<file path="src/rtl/ti_sbox_sched.sv">
// ============================================================================
// Module   : ti_sbox_sched
// Purpose  : Issues a shared cipher state one nibble per cycle through a
//            single pipelined TI S-box and reassembles the shared result.
//            Optional macro SB_REMASK_EN refreshes shares with rnd at issue.
// Revision : 1.0  initial release
// ============================================================================
`default_nettype none

module ti_sbox_sched #(
    parameter int NNIB   = 16,
    parameter int SHARES = 3,
    parameter int SB_LAT = 2
) (
    input  logic                       clk,
    input  logic                       rst,
    input  logic                       start,
    input  logic                       hold,
    input  logic [SHARES*NNIB*4-1:0]   st_in,
    input  logic [7:0]                 rnd,
    output logic [SHARES*4-1:0]        sb_in,
    output logic                       sb_vld,
    input  logic [SHARES*4-1:0]        sb_out,
    output logic [SHARES*NNIB*4-1:0]   st_out,
    output logic                       busy,
    output logic                       done
);

    localparam int c_CW = $clog2(NNIB) + 1;
    localparam logic [c_CW-1:0] c_LAST = c_CW'(NNIB - 1);

    typedef enum logic [1:0] {
        S_IDLE  = 2'd0,
        S_ISSUE = 2'd1,
        S_DRAIN = 2'd2,
        S_DONE  = 2'd3
    } state_t;

    state_t                      r_state;
    state_t                      w_next;
    logic [SHARES*NNIB*4-1:0]    r_st;
    logic [SHARES*NNIB*4-1:0]    r_out;
    logic [c_CW-1:0]             r_issue_cnt;
    logic [c_CW-1:0]             r_coll_cnt;
    logic [SB_LAT-1:0]           r_vpipe;
    logic [c_CW-1:0]             r_ipipe [SB_LAT];
    logic                        w_issue;
    logic                        w_wr;
    logic [c_CW-1:0]             w_widx;
    logic [SHARES*4-1:0]         w_raw;
    logic [SHARES*4-1:0]         w_mask;

`ifdef SB_REMASK_EN
    // Refresh keeps the XOR of shares 0..2 unchanged: the three masks cancel.
    for (genvar s = 0; s < SHARES; s++) begin : g_mask
        if (s == 0) begin : g_s0
            assign w_mask[s*4 +: 4] = rnd[3:0];
        end else if (s == 1) begin : g_s1
            assign w_mask[s*4 +: 4] = rnd[7:4];
        end else if (s == 2) begin : g_s2
            assign w_mask[s*4 +: 4] = rnd[3:0] ^ rnd[7:4];
        end else begin : g_sn
            assign w_mask[s*4 +: 4] = 4'h0;
        end
    end
`else
    assign w_mask = '0;
    wire w_unused_rnd = ^rnd;
`endif

    assign w_issue = (r_state == S_ISSUE) && !hold;
    assign w_wr    = r_vpipe[SB_LAT-1] && ((r_state == S_ISSUE) || (r_state == S_DRAIN));
    assign w_widx  = r_ipipe[SB_LAT-1];

    always_comb begin
        w_raw = '0;
        for (int s = 0; s < SHARES; s++) begin
            w_raw[s*4 +: 4] = r_st[(s*NNIB + int'(r_issue_cnt))*4 +: 4];
        end
    end

    // Bus is forced to zero whenever nothing is issued so no stale shares leak.
    assign sb_in  = w_issue ? (w_raw ^ w_mask) : '0;
    assign sb_vld = w_issue;
    assign st_out = r_out;
    assign busy   = (r_state != S_IDLE);
    assign done   = (r_state == S_DONE);

    always_comb begin
        w_next = r_state;
        case (r_state)
            S_IDLE:  if (start) w_next = S_ISSUE;
            S_ISSUE: if (w_issue && (r_issue_cnt == c_LAST)) w_next = S_DRAIN;
            S_DRAIN: if (w_wr && (r_coll_cnt == c_LAST)) w_next = S_DONE;
            S_DONE:  w_next = S_IDLE;
            default: w_next = S_IDLE;
        endcase
    end

    always_ff @(posedge clk) begin
        if (rst) begin
            r_state     <= S_IDLE;
            r_st        <= '0;
            r_out       <= '0;
            r_issue_cnt <= '0;
            r_coll_cnt  <= '0;
            r_vpipe     <= '0;
            for (int k = 0; k < SB_LAT; k++) begin
                r_ipipe[k] <= '0;
            end
        end else begin
            r_state <= w_next;
            if ((r_state == S_IDLE) && start) begin
                r_st        <= st_in;
                r_issue_cnt <= '0;
                r_coll_cnt  <= '0;
            end
            if (w_issue) begin
                r_issue_cnt <= r_issue_cnt + 1'b1;
            end
            // Valid/index pipe mirrors the datapath latency.
            for (int k = SB_LAT - 1; k > 0; k--) begin
                r_vpipe[k] <= r_vpipe[k-1];
                r_ipipe[k] <= r_ipipe[k-1];
            end
            r_vpipe[0] <= w_issue;
            r_ipipe[0] <= r_issue_cnt;
            if (w_wr) begin
                r_coll_cnt <= r_coll_cnt + 1'b1;
                for (int s = 0; s < SHARES; s++) begin
                    r_out[(s*NNIB + int'(w_widx))*4 +: 4] <= sb_out[s*4 +: 4];
                end
            end
        end
    end

endmodule

`default_nettype wire

</file>
<file path="config.mk">
export PLATFORM = ihp-sg13g2
export DESIGN_NAME = ti_sbox_sched
export DESIGN_NICKNAME = d
export VERILOG_FILES = /design/src/rtl/ti_sbox_sched.sv
export SDC_FILE = /design/constraint.sdc
export NUM_CORES = 1
export LEC_CHECK = 0
export BUFFER_PORTS_ARGS = -buffer_cell sg13g2_buf_4
export CAP_MARGIN = 0
export CORE_MARGIN = 35
export CORE_UTILIZATION = 55
export DETAILED_ROUTE_END_ITERATION = 6
export PLACE_DENSITY = 0.81
export SYNTH_ARGS = -nofsm -noshare
export SYNTH_HDL_FRONTEND = slang
export SYNTH_SLANG_ARGS = --single-unit
</file>
<file path="constraint.sdc">
create_clock -name clk -period 1.89 [get_ports clk]
set_clock_uncertainty 0.05 [all_clocks]
set_input_delay 0.567 -clock clk [delete_from_list [all_inputs] [get_ports clk]]
set_output_delay 0.567 -clock clk [all_outputs]
set_load 0.005 [all_outputs]
</file>
==> flow_results.xml, run 1 <==
<?xml version="1.0" encoding="UTF-8"?>
<metrics>
  <group name="sta">
    <metric name="timing_hold_violations_final" unit="">0</metric>
    <metric name="final_min_period_over_clock_period" unit="%">113</metric>
    <metric name="final_min_period" unit="ps">2130</metric>
    <metric name="achievable-frequency" unit="MHz">469</metric>
    <metric name="tightest_slew" unit="ps">438</metric>
    <metric name="setup_total_negative_slack" unit="ps">-2220</metric>
    <metric name="finalSetupViolations" unit="">12</metric>
    <metric name="worst_slew_margin_rel" unit="%">82.5</metric>
    <metric name="layout_setup_ws" unit="ps">-241</metric>
    <metric name="drv_fanout" unit="">0</metric>
    <metric name="timing.hold.ws" unit="ps">206</metric>
    <metric name="slew_viol_final" unit="">0</metric>
    <metric name="grt_setup_unrepaired" unit="">true</metric>
  </group>
  <group name="floorplan">
    <metric name="total_die_area" unit="um2">108000</metric>
    <metric name="die_width" unit="um">329</metric>
    <metric name="well_tap_count" unit="">0</metric>
    <metric name="placeableCoreArea" unit="um2">65500</metric>
    <metric name="start_util" unit="%">56.4</metric>
    <metric name="placementRows" unit="">67</metric>
    <metric name="die_height" unit="um">329</metric>
    <metric name="pin_count" unit="">423</metric>
  </group>
  <group name="synth">
    <metric name="synth.ff_latch_count" unit="">408</metric>
    <metric name="netlist_area" unit="um2">36900</metric>
    <metric name="yosys.cell_count.top_type" unit="">sg13g2_nand2_1</metric>
    <metric name="synth-seq-area-share" unit="%">54.1</metric>
    <metric name="synth_cells" unit="">2190</metric>
    <metric name="synthDominantCellAreaShare" unit="%">54.1</metric>
    <metric name="synthDistinctLibCells" unit="">39</metric>
    <metric name="synthesis.yosys.warnings" unit="">1</metric>
    <metric name="synth.top_cells.by_count" unit="">506 x sg13g2_nand2_1, 408 x sg13g2_dfrbpq_1, 296 x sg13g2_a21oi_1</metric>
    <metric name="yosys.area.top_type" unit="">sg13g2_dfrbpq_1</metric>
    <metric name="netlist_top_cells_area" unit="">sg13g2_dfrbpq_1 54%, sg13g2_nand2_1 9.9%, sg13g2_a21oi_1 7.3%, sg13g2_mux4_1 5.0%, sg13g2_nor2_1 4.2%</metric>
    <metric name="synth_ff_type" unit="">sg13g2_dfrbpq_1</metric>
    <metric name="postSynthAreaPerCell" unit="um2">16.9</metric>
  </group>
  <group name="drt">
    <metric name="drcViolationCount" unit="">0</metric>
    <metric name="post_drt_via_cell_ratio" unit="">5.94</metric>
    <metric name="postRouteWirelength" unit="um">101000</metric>
    <metric name="vias" unit="">18800</metric>
    <metric name="avgRoutedWirePerCell" unit="um">32.1</metric>
    <metric name="ant_nets" unit="">0</metric>
    <metric name="drtPass1Iterations" unit="">5</metric>
    <metric name="detailedRoute.firstIterationViolations" unit="">1321</metric>
  </group>
  <group name="global_route">
    <metric name="global_route_wire_length_before_repair" unit="um">148000</metric>
    <metric name="largest_net_degree_at_the_start_of_global_routing" unit="">9</metric>
    <metric name="first_global_vias" unit="">19100</metric>
    <metric name="grt-ovfl-total" unit="">0</metric>
    <metric name="grt_antenna_before_repair" unit="">0</metric>
    <metric name="grt_use_total" unit="%">11.9</metric>
  </group>
  <group name="power_and_ir_drop">
    <metric name="p_leak" unit="nW">1380</metric>
    <metric name="worst_ir_drop_on_vdd" unit="mV">9.53</metric>
    <metric name="cellPowerDensity" unit="nW/um2">411</metric>
    <metric name="finalPower" unit="mW">20.4</metric>
  </group>
  <group name="critical_path">
    <metric name="worst-path-max-fanout" unit="">6</metric>
    <metric name="startpoint_type" unit="">flop</metric>
    <metric name="required" unit="ps">1270</metric>
    <metric name="r2r_end" unit="">st_out[26]$_SDFFE_PP0P_</metric>
    <metric name="timing.setup.critical_path_class" unit="">reg2out</metric>
    <metric name="worst_path_max_delay_cell" unit="">sg13g2_mux4_1</metric>
    <metric name="rrSetupSlack" unit="ps">120</metric>
    <metric name="end_kind" unit="">output pin</metric>
    <metric name="crit_path_max_incr_delay" unit="ps">220</metric>
    <metric name="critical_path.cell_chain" unit="">buf_8 -&gt; buf_16 -&gt; buf_16 -&gt; mux4_1 -&gt; mux2_1 -&gt; o21ai_1 -&gt; a21oi_2 -&gt; buf_8</metric>
    <metric name="ff2ff_path_depth" unit="">6</metric>
    <metric name="critPathArrivalTime" unit="ps">1510</metric>
    <metric name="worst_reg2reg_path_startpoint" unit="">r_ipipe[0][6]$_SDFF_PP0_</metric>
  </group>
  <group name="run_status">
    <metric name="violated_checks" unit="">negative setup slack</metric>
    <metric name="run_status" unit="">complete, but fails checks</metric>
  </group>
  <group name="clocking">
    <metric name="cts_tree" unit="">done</metric>
    <metric name="cts.sinks" unit="">408</metric>
    <metric name="ctsLongestPathBuffers" unit="">3</metric>
    <metric name="tritoncts.num_buffers" unit="">60</metric>
    <metric name="cts-root-buf" unit="">sg13g2_buf_8</metric>
    <metric name="cts.htree.levels" unit="">3</metric>
    <metric name="clk_transition_reported_paths" unit="ps">30</metric>
    <metric name="clk_latency_worst_skew_pair" unit="ps">340</metric>
  </group>
  <group name="finish">
    <metric name="share_of_post_route_cells_with_drive_strength_above_1" unit="%">18.4</metric>
    <metric name="area.growth.synth_to_final" unit="%">34.1</metric>
    <metric name="finalNonFillerCells" unit="">3159</metric>
    <metric name="cell_area_after_layout" unit="um2">49500</metric>
    <metric name="finalCoreUtilization" unit="%">75.6</metric>
    <metric name="finish.net_count" unit="">3372</metric>
    <metric name="n_fill_cell" unit="">2698</metric>
    <metric name="antenna-diode-count" unit="">0</metric>
  </group>
  <group name="placed_design">
    <metric name="dpl_cell_area" unit="um2">46400</metric>
    <metric name="portBuffers" unit="">414</metric>
    <metric name="dpl.hpwl" unit="um">83500</metric>
    <metric name="setup_slack_placement" unit="ps">-24.3</metric>
    <metric name="gp_congestion" unit="">0.590</metric>
    <metric name="dp.cells" unit="">3080</metric>
  </group>
  <group name="run">
    <metric name="cap_violations" unit="">0</metric>
  </group>
  <group name="hold_path">
    <metric name="worst_min_delay_path_endpoint" unit="">r_ipipe[0][9]$_SDFF_PP0_</metric>
    <metric name="hold_start" unit="">r_ipipe[0][4]$_SDFF_PP0_</metric>
    <metric name="holdPathStages" unit="">1</metric>
    <metric name="hold_class" unit="">reg2reg</metric>
  </group>
</metrics>
## sequential cells by signal (all words and copies together), names as in the netlist
signal and flops:
r_state 2, r_vpipe 2, r_ipipe 10, st_out 192, r_st 192, r_issue_cnt 5, r_coll_cnt 5
## layer usage
metal | vias up | wire length (um) | global-route usage [%]
Metal1 | 9278 | - | -
Metal2 | 8750 | 50300 | 28.9
Metal3 | 726 | 45600 | 19.0
Metal4 | 14 | 5490 | 0.861
Metal5 | - | 107 | 0.00947
## layout make-up
class	instances	area, um2	share of cell area [%]
flip-flops and latches	408	20000	40.4
multi-input cells	1524	14700	29.6
repair buffers	738	9070	18.3
tie cells	408	2960	5.98
clock buffers	65	2750	5.56
inverters	16	94.3	0.190
## power by group
part | total (mW) | switching [mW] | internal, mW
sequential | 12.1 | 0.0876 | 12.0
clock | 7.14 | 2.52 | 4.62
combinational | 1.17 | 0.630 | 0.544
total | 20.4 | 3.23 | 17.1
## logic make-up after synthesis
kind of cell | share of synthesized area, %
AND/OR/NAND/NOR | 22.8
flip-flops | 54.1
AO/OA/AOI/OAI | 9.88
buffers and inverters | 6.30
multiplexers | 6.53
XOR/XNOR | 0.314
other | 0.0197
## timing repair
action,4_1_cts,5_1_grt
hold buffers,0,0
setup endpoints to repair,12,12
pin swaps,11,12
setup buffers,14,2
gates resized for setup,32,10
## critical path, delay by kind of cell (launching register included)
kind            cells  cell delay, ps
mux                 2             370
buf+inv             4             330
compound gates      2             260
flops               1             210
## worst max path at each step
stage | start | endpoint | slack [ps] | depth (start not counted)
finish | r_issue_cnt[1]$_SDFFE_PP0P_ | sb_in[4] | -240 | 8
global route | r_issue_cnt[1]$_SDFFE_PP0P_ | sb_in[0] | -360 | 8
CTS | r_issue_cnt[1]$_SDFFE_PP0P_ | sb_in[4] | -260 | 8
detailed placement | hold | sb_in[7] | -20 | 8
global placement | hold | sb_in[0] | 0.8 | 8
floorplan | r_issue_cnt[1]$_SDFFE_PP0P_ | sb_in[7] | 150 | 7
## cells in the final DEF (no fill, tap or decap), drive strengths merged
cell,synthesis,final
inv,16,16
a21oi,297,297
a221oi,19,19
and3,1,1
nor2,213,213
or2,4,4
nand4,31,31
tiehi,1,408
a21o,3,3
nor2b,29,29
xnor2,6,6
a22oi,10,10
o21ai,58,58
mux4,48,48
nand3b,7,7
nand2,506,506
nand3,53,53
and4,2,2
xor2,2,2
nand2b,50,50
mux2,32,32
or3,1,1
dfrbpq,408,408
nor4,13,13
or4,1,1
nor3,125,125
and2,13,13
buf,241,803
Power figures use the tool's default switching activity.
==> run 2: changes to the inputs <==
Clock period 1.89 ns to 2.6 ns, I/O delays scaled along.
==> flow_results.xml, run 2 (synthesis results as in run 1) <==
<?xml version="1.0" encoding="UTF-8"?>
<metrics>
  <group name="floorplan">
    <metric name="placementRows" unit="">67</metric>
    <metric name="well_tap_count" unit="">0</metric>
    <metric name="pin_count" unit="">423</metric>
    <metric name="placeableCoreArea" unit="um2">65500</metric>
    <metric name="die_width" unit="um">329</metric>
    <metric name="start_util" unit="%">56.4</metric>
    <metric name="total_die_area" unit="um2">108000</metric>
    <metric name="die_height" unit="um">329</metric>
  </group>
  <group name="critical_path">
    <metric name="end_kind" unit="">output pin</metric>
    <metric name="worst_path_max_delay_cell" unit="">sg13g2_dfrbpq_2</metric>
    <metric name="worst_reg2reg_path_startpoint" unit="">r_ipipe[0][7]$_SDFF_PP0_</metric>
    <metric name="worst-path-max-fanout" unit="">8</metric>
    <metric name="crit_path_max_incr_delay" unit="ps">290</metric>
    <metric name="critPathArrivalTime" unit="ps">1660</metric>
    <metric name="timing.critical_path.mode_cell" unit="">sg13g2_buf_4</metric>
    <metric name="ff2ff_path_depth" unit="">7</metric>
    <metric name="startpoint" unit="">r_issue_cnt[0]$_SDFFE_PP0P_</metric>
    <metric name="critical_path.cell_chain" unit="">buf_8 -&gt; buf_4 -&gt; mux4_1 -&gt; mux2_1 -&gt; o21ai_1 -&gt; a21oi_1 -&gt; nor2b_1 -&gt; buf_4</metric>
    <metric name="startpoint_type" unit="">flop</metric>
    <metric name="rrSetupSlack" unit="ps">440</metric>
    <metric name="timing.setup.critical_path_class" unit="">reg2out</metric>
    <metric name="required" unit="ps">1770</metric>
    <metric name="r2r_end" unit="">st_out[61]$_SDFFE_PP0P_</metric>
  </group>
  <group name="sta">
    <metric name="drv_fanout" unit="">0</metric>
    <metric name="final_min_period_over_clock_period" unit="%">95.8</metric>
    <metric name="slew_viol_final" unit="">0</metric>
    <metric name="worst_slew_margin_rel" unit="%">72.8</metric>
    <metric name="grt_setup_unrepaired" unit="">false</metric>
    <metric name="finalSetupViolations" unit="">0</metric>
    <metric name="setup_total_negative_slack" unit="ps">0</metric>
    <metric name="achievable-frequency" unit="MHz">401</metric>
    <metric name="timing_hold_violations_final" unit="">0</metric>
    <metric name="tightest_slew" unit="ps">681</metric>
    <metric name="final_min_period" unit="ps">2490</metric>
  </group>
  <group name="finish">
    <metric name="highest_count_cells_in_the_layout_ignoring_fill_and_taps" unit="">505 x sg13g2_nand2_1, 417 x sg13g2_buf_4, 408 x sg13g2_tiehi</metric>
    <metric name="most_common_cell_after_layout_fill_and_taps_aside" unit="">sg13g2_nand2_1</metric>
    <metric name="antenna-diode-count" unit="">0</metric>
    <metric name="n_fill_cell" unit="">2787</metric>
    <metric name="finish.net_count" unit="">3302</metric>
    <metric name="area.growth.synth_to_final" unit="%">31.1</metric>
    <metric name="share_of_post_route_cells_with_drive_strength_above_1" unit="%">17.0</metric>
    <metric name="finalNonFillerCells" unit="">3089</metric>
  </group>
  <group name="clocking">
    <metric name="clk_transition_reported_paths" unit="ps">30</metric>
    <metric name="ctsLongestPathBuffers" unit="">3</metric>
    <metric name="cts-root-buf" unit="">sg13g2_buf_8</metric>
    <metric name="cts.htree.levels" unit="">3</metric>
    <metric name="cts.sinks" unit="">408</metric>
    <metric name="cts_tree" unit="">done</metric>
    <metric name="ctsHoldBuffers" unit="">0</metric>
    <metric name="tritoncts.num_buffers" unit="">60</metric>
    <metric name="clk_latency_worst_skew_pair" unit="ps">340</metric>
  </group>
  <group name="run">
    <metric name="cap_violations" unit="">0</metric>
  </group>
  <group name="global_route">
    <metric name="first_global_vias" unit="">18500</metric>
    <metric name="largest_net_degree_at_the_start_of_global_routing" unit="">9</metric>
    <metric name="grt_antenna_before_repair" unit="">0</metric>
    <metric name="grt_use_total" unit="%">11.6</metric>
    <metric name="global_route_wire_length_before_repair" unit="um">144000</metric>
    <metric name="grt-ovfl-total" unit="">0</metric>
  </group>
  <group name="hold_path">
    <metric name="worst_min_delay_path_endpoint" unit="">r_vpipe[1]$_SDFF_PP0_</metric>
    <metric name="hold_start" unit="">r_vpipe[0]$_SDFF_PP0_</metric>
    <metric name="holdPathStages" unit="">1</metric>
    <metric name="hold_class" unit="">reg2reg</metric>
  </group>
  <group name="drt">
    <metric name="ant_nets" unit="">0</metric>
    <metric name="avgRoutedWirePerCell" unit="um">32.1</metric>
    <metric name="drtPass1Iterations" unit="">7</metric>
    <metric name="postRouteWirelength" unit="um">99300</metric>
    <metric name="drcViolationCount" unit="">0</metric>
    <metric name="vias" unit="">18300</metric>
    <metric name="post_drt_via_cell_ratio" unit="">5.93</metric>
    <metric name="detailedRoute.firstIterationViolations" unit="">1342</metric>
  </group>
  <group name="power_and_ir_drop">
    <metric name="worst_ir_drop_on_vdd" unit="mV">4.99</metric>
    <metric name="p_leak" unit="nW">1420</metric>
    <metric name="cellPowerDensity" unit="nW/um2">305</metric>
  </group>
  <group name="placed_design">
    <metric name="dp.cells" unit="">3023</metric>
    <metric name="dpl.hpwl" unit="um">81600</metric>
    <metric name="portBuffers" unit="">414</metric>
    <metric name="gp_congestion" unit="">0.589</metric>
  </group>
  <group name="run_status">
    <metric name="run_status" unit="">finished, final reports clean</metric>
  </group>
</metrics>
[run 2: cell types whose count changed in the layout (fill, tap and decap cells not counted), sizes merged]
cell | before | now
buf | 803 | 733
[run 2: critical path: cells and delay by family (launching register included)]
family	cells	cell delay, ps
AO/OA/AOI/OAI	2	150
buffers and inverters	3	370
flip-flops	1	290
multiplexers	2	420
AND/OR/NAND/NOR	1	100
[run 2: area by class of cell]
class	count	area (um2)	share of cell area [%]
tie	408	2960	6.11
clock buffer	65	2750	5.68
timing repair buffer	668	8010	16.5
inverter	16	90.7	0.187
sequential	408	20000	41.3
multi-input combinational	1524	14600	30.2
[run 2: power breakdown]
part           switching, mW  internal, mW  total (mW)
Sequential            0.0635          8.71        8.77
Clock                   1.83          3.36        5.19
Combinational          0.443         0.362       0.805
Total                   2.34          12.4        14.8
[run 2: how the worst max path moves through the flow]
stage	endpoint	slack (ps)	cells past startpoint
6_report	sb_in[5]	110	8
4_1_cts	sb_in[1]	3	7
2_1_floorplan	sb_in[8]	490	6
3_5_place_dp	sb_in[9]	120	7
3_3_place_gp	sb_in[8]	160	7
5_1_grt	sb_in[6]	6	8
[run 2: timing repair]
item / CTS / global route
gates resized for setup: 3 / 15
setup buffers: 0 / 1
pin swaps: 0 / 1
endpoints found under the setup margin: 9 / 10
[run 2: metal layers]
layer	part of all wire (%)	wire length, um	global-route usage, %	up-vias
Metal1	-	-	-	9136
Metal5	0.052	52	0	-
Metal2	50	49400	28.3	8532
Metal4	5.4	5340	0.717	10
Metal3	45	44500	18.5	634
[run 2: through the flow]
step | hold WS (ps) | setup slack [ps] | total power [mW] | utilization (%) | instance area (um2)
floorplan | 196 | 485 | 9.27 | - | 39900
global placement | 200 | 158 | 9.59 | 69.5 | 45600
detailed placement | 201 | 123 | 9.62 | 69.5 | 45600
CTS | 209 | 2.61 | 14.8 | 73.8 | 48300
global route | 217 | 5.96 | 15.1 | 73.9 | 48400
finish | 207 | 108 | 14.8 | 73.9 | 48400
==> run 3: changes to the inputs <==
Settings changed: CORE_MARGIN 35 to 20.
==> flow_results.xml, run 3 (synthesis results as in run 1) <==
<?xml version="1.0" encoding="UTF-8"?>
<metrics>
  <group name="placed_design">
    <metric name="gp_congestion" unit="">0.592</metric>
    <metric name="setup_slack_placement" unit="ps">147</metric>
    <metric name="dp.cells" unit="">3021</metric>
    <metric name="dpl.hpwl" unit="um">75400</metric>
    <metric name="portBuffers" unit="">414</metric>
    <metric name="dpl_cell_area" unit="um2">45500</metric>
  </group>
  <group name="critical_path">
    <metric name="startpoint_type" unit="">input port</metric>
    <metric name="crit_path_max_incr_delay" unit="ps">200</metric>
    <metric name="cp_delay_by_family_top" unit="">buffers and inverters</metric>
    <metric name="end_kind" unit="">output pin</metric>
    <metric name="critical_path.cell_chain" unit="">buf_4 -&gt; inv_1 -&gt; nand2_1 -&gt; inv_2 -&gt; nand2_1 -&gt; o21ai_1 -&gt; buf_4</metric>
    <metric name="timing.setup.critical_path_class" unit="">in2out</metric>
    <metric name="worst-path-max-fanout" unit="">6</metric>
    <metric name="startpoint" unit="">hold</metric>
    <metric name="worst_reg2reg_path_startpoint" unit="">r_ipipe[0][8]$_SDFF_PP0_</metric>
    <metric name="required" unit="ps">1770</metric>
    <metric name="critPathArrivalTime" unit="ps">1670</metric>
    <metric name="timing.critical_path.buf_inv" unit="">4</metric>
    <metric name="worst_path_max_delay_cell" unit="">sg13g2_o21ai_1</metric>
  </group>
  <group name="power_and_ir_drop">
    <metric name="net-switching-power" unit="mW">2.32</metric>
    <metric name="share_clk_of_total_power" unit="%">35.0</metric>
    <metric name="worst_ir_drop_on_vdd" unit="mV">6.11</metric>
    <metric name="p_int" unit="mW">12.4</metric>
    <metric name="cellPowerDensity" unit="nW/um2">305</metric>
    <metric name="swShare" unit="%">15.8</metric>
    <metric name="seq_power_share" unit="%">59.5</metric>
    <metric name="finalPower" unit="mW">14.8</metric>
    <metric name="p_leak" unit="nW">1410</metric>
    <metric name="p_comb_share" unit="%">5.5</metric>
  </group>
  <group name="sta">
    <metric name="achievable-frequency" unit="MHz">400</metric>
    <metric name="grt_setup_unrepaired" unit="">false</metric>
    <metric name="setup_total_negative_slack" unit="ps">0</metric>
    <metric name="finalSetupViolations" unit="">0</metric>
    <metric name="worst_slew_margin_rel" unit="%">71.9</metric>
    <metric name="tightest_slew" unit="ps">705</metric>
    <metric name="final_min_period_over_clock_period" unit="%">96.2</metric>
    <metric name="timing_hold_violations_final" unit="">0</metric>
    <metric name="timing.hold.ws" unit="ps">206</metric>
    <metric name="slew_viol_final" unit="">0</metric>
    <metric name="drv_fanout" unit="">0</metric>
    <metric name="layout_setup_ws" unit="ps">99.2</metric>
    <metric name="final_min_period" unit="ps">2500</metric>
  </group>
  <group name="hold_path">
    <metric name="hold_class" unit="">reg2reg</metric>
    <metric name="hold_start" unit="">r_ipipe[0][3]$_SDFF_PP0_</metric>
  </group>
  <group name="drt">
    <metric name="detailedRoute.firstIterationViolations" unit="">1201</metric>
    <metric name="ant_nets" unit="">0</metric>
    <metric name="vias" unit="">18400</metric>
    <metric name="avgRoutedWirePerCell" unit="um">30.2</metric>
    <metric name="post_drt_via_cell_ratio" unit="">5.96</metric>
    <metric name="postRouteWirelength" unit="um">93200</metric>
    <metric name="drtPass1Iterations" unit="">5</metric>
    <metric name="drcViolationCount" unit="">0</metric>
  </group>
  <group name="floorplan">
    <metric name="die_height" unit="um">299</metric>
    <metric name="pin_count" unit="">423</metric>
    <metric name="placeableCoreArea" unit="um2">65500</metric>
    <metric name="placementRows" unit="">67</metric>
    <metric name="die_width" unit="um">299</metric>
    <metric name="total_die_area" unit="um2">89500</metric>
    <metric name="well_tap_count" unit="">0</metric>
    <metric name="start_util" unit="%">56.4</metric>
  </group>
  <group name="finish">
    <metric name="n_fill_cell" unit="">2844</metric>
    <metric name="highest_count_cells_in_the_layout_ignoring_fill_and_taps" unit="">506 x sg13g2_nand2_1, 419 x sg13g2_buf_4, 408 x sg13g2_tiehi</metric>
    <metric name="multi_input_comb_area" unit="um2">14600</metric>
    <metric name="area.growth.synth_to_final" unit="%">31.0</metric>
    <metric name="finish.net_count" unit="">3299</metric>
    <metric name="finalCoreUtilization" unit="%">73.8</metric>
    <metric name="antenna-diode-count" unit="">0</metric>
    <metric name="cell_area_after_layout" unit="um2">48400</metric>
    <metric name="share_of_post_route_cells_with_drive_strength_above_1" unit="%">16.9</metric>
    <metric name="finalNonFillerCells" unit="">3086</metric>
    <metric name="most_common_cell_after_layout_fill_and_taps_aside" unit="">sg13g2_nand2_1</metric>
    <metric name="layout.area.seq" unit="um2">20000</metric>
  </group>
  <group name="global_route">
    <metric name="first_global_vias" unit="">18600</metric>
    <metric name="grt-ovfl-total" unit="">0</metric>
    <metric name="grt_antenna_before_repair" unit="">0</metric>
    <metric name="grt_use_total" unit="%">13.3</metric>
    <metric name="largest_net_degree_at_the_start_of_global_routing" unit="">9</metric>
    <metric name="global_route_wire_length_before_repair" unit="um">138000</metric>
  </group>
  <group name="clocking">
    <metric name="cts.sinks" unit="">408</metric>
    <metric name="tritoncts.num_buffers" unit="">60</metric>
    <metric name="cts.htree.levels" unit="">3</metric>
    <metric name="cts_tree" unit="">done</metric>
    <metric name="clk_latency_worst_skew_pair" unit="ps">330</metric>
    <metric name="ctsLongestPathBuffers" unit="">3</metric>
    <metric name="cts-root-buf" unit="">sg13g2_buf_8</metric>
    <metric name="clk_transition_reported_paths" unit="ps">30</metric>
  </group>
  <group name="run_status">
    <metric name="run_status" unit="">finished, final reports clean</metric>
  </group>
  <group name="run">
    <metric name="cap_violations" unit="">0</metric>
  </group>
</metrics>
run 3: cell count changes in the layout (fill, tap and decap cells not counted):
cell / before / now
sg13g2_nand2_2: 1 / 0
sg13g2_nor4_1: 10 / 9
sg13g2_nor4_2: 3 / 4
sg13g2_buf_2: 13 / 11
sg13g2_buf_8: 16 / 13
sg13g2_buf_4: 417 / 419
sg13g2_nand2_1: 505 / 506
run 3: timing repair:
action,4_1_cts,5_1_grt
setup buffers,0,0
resized for setup,6,12
hold buffers,0,0
endpoints found under the setup margin,10,8
pin swaps,0,2
run 3: area by class of cell:
cell class | count | share of cell area, %
Sequential cell | 408 | 41.3
Multi-Input combinational cell | 1524 | 30.2
Timing Repair Buffer | 665 | 16.4
Tie cell | 408 | 6.12
Clock buffer | 65 | 5.69
Inverter | 16 | 0.188
run 3: power groups by stage:
stage | clock network (mW) | logic (mW) | registers (mW)
floorplan | 0 | 0.453 | 8.81
global placement | 0 | 0.765 | 8.83
detailed placement | 0 | 0.783 | 8.84
CTS | 5.18 | 0.789 | 8.77
global route | 5.39 | 0.884 | 8.78
finish | 5.17 | 0.812 | 8.77
run 3: worst paths after layout:
path / slack (ps) / depth (start not counted) / end
worst min register to register: 210 / 1 / r_ipipe[0][8]$_SDFF_PP0_
worst max register to register: 470 / 8 / st_out[29]$_SDFFE_PP0P_
worst min-delay path: 210 / 1 / r_ipipe[0][8]$_SDFF_PP0_
worst max-delay path: 100 / 7 / sb_in[2]
run 3: routing by layer:
metal	GRT usage (%)	wire, um
Metal2	33.8	48200
Metal4	0.672	5060
Metal5	0	13
Metal3	20.2	40000
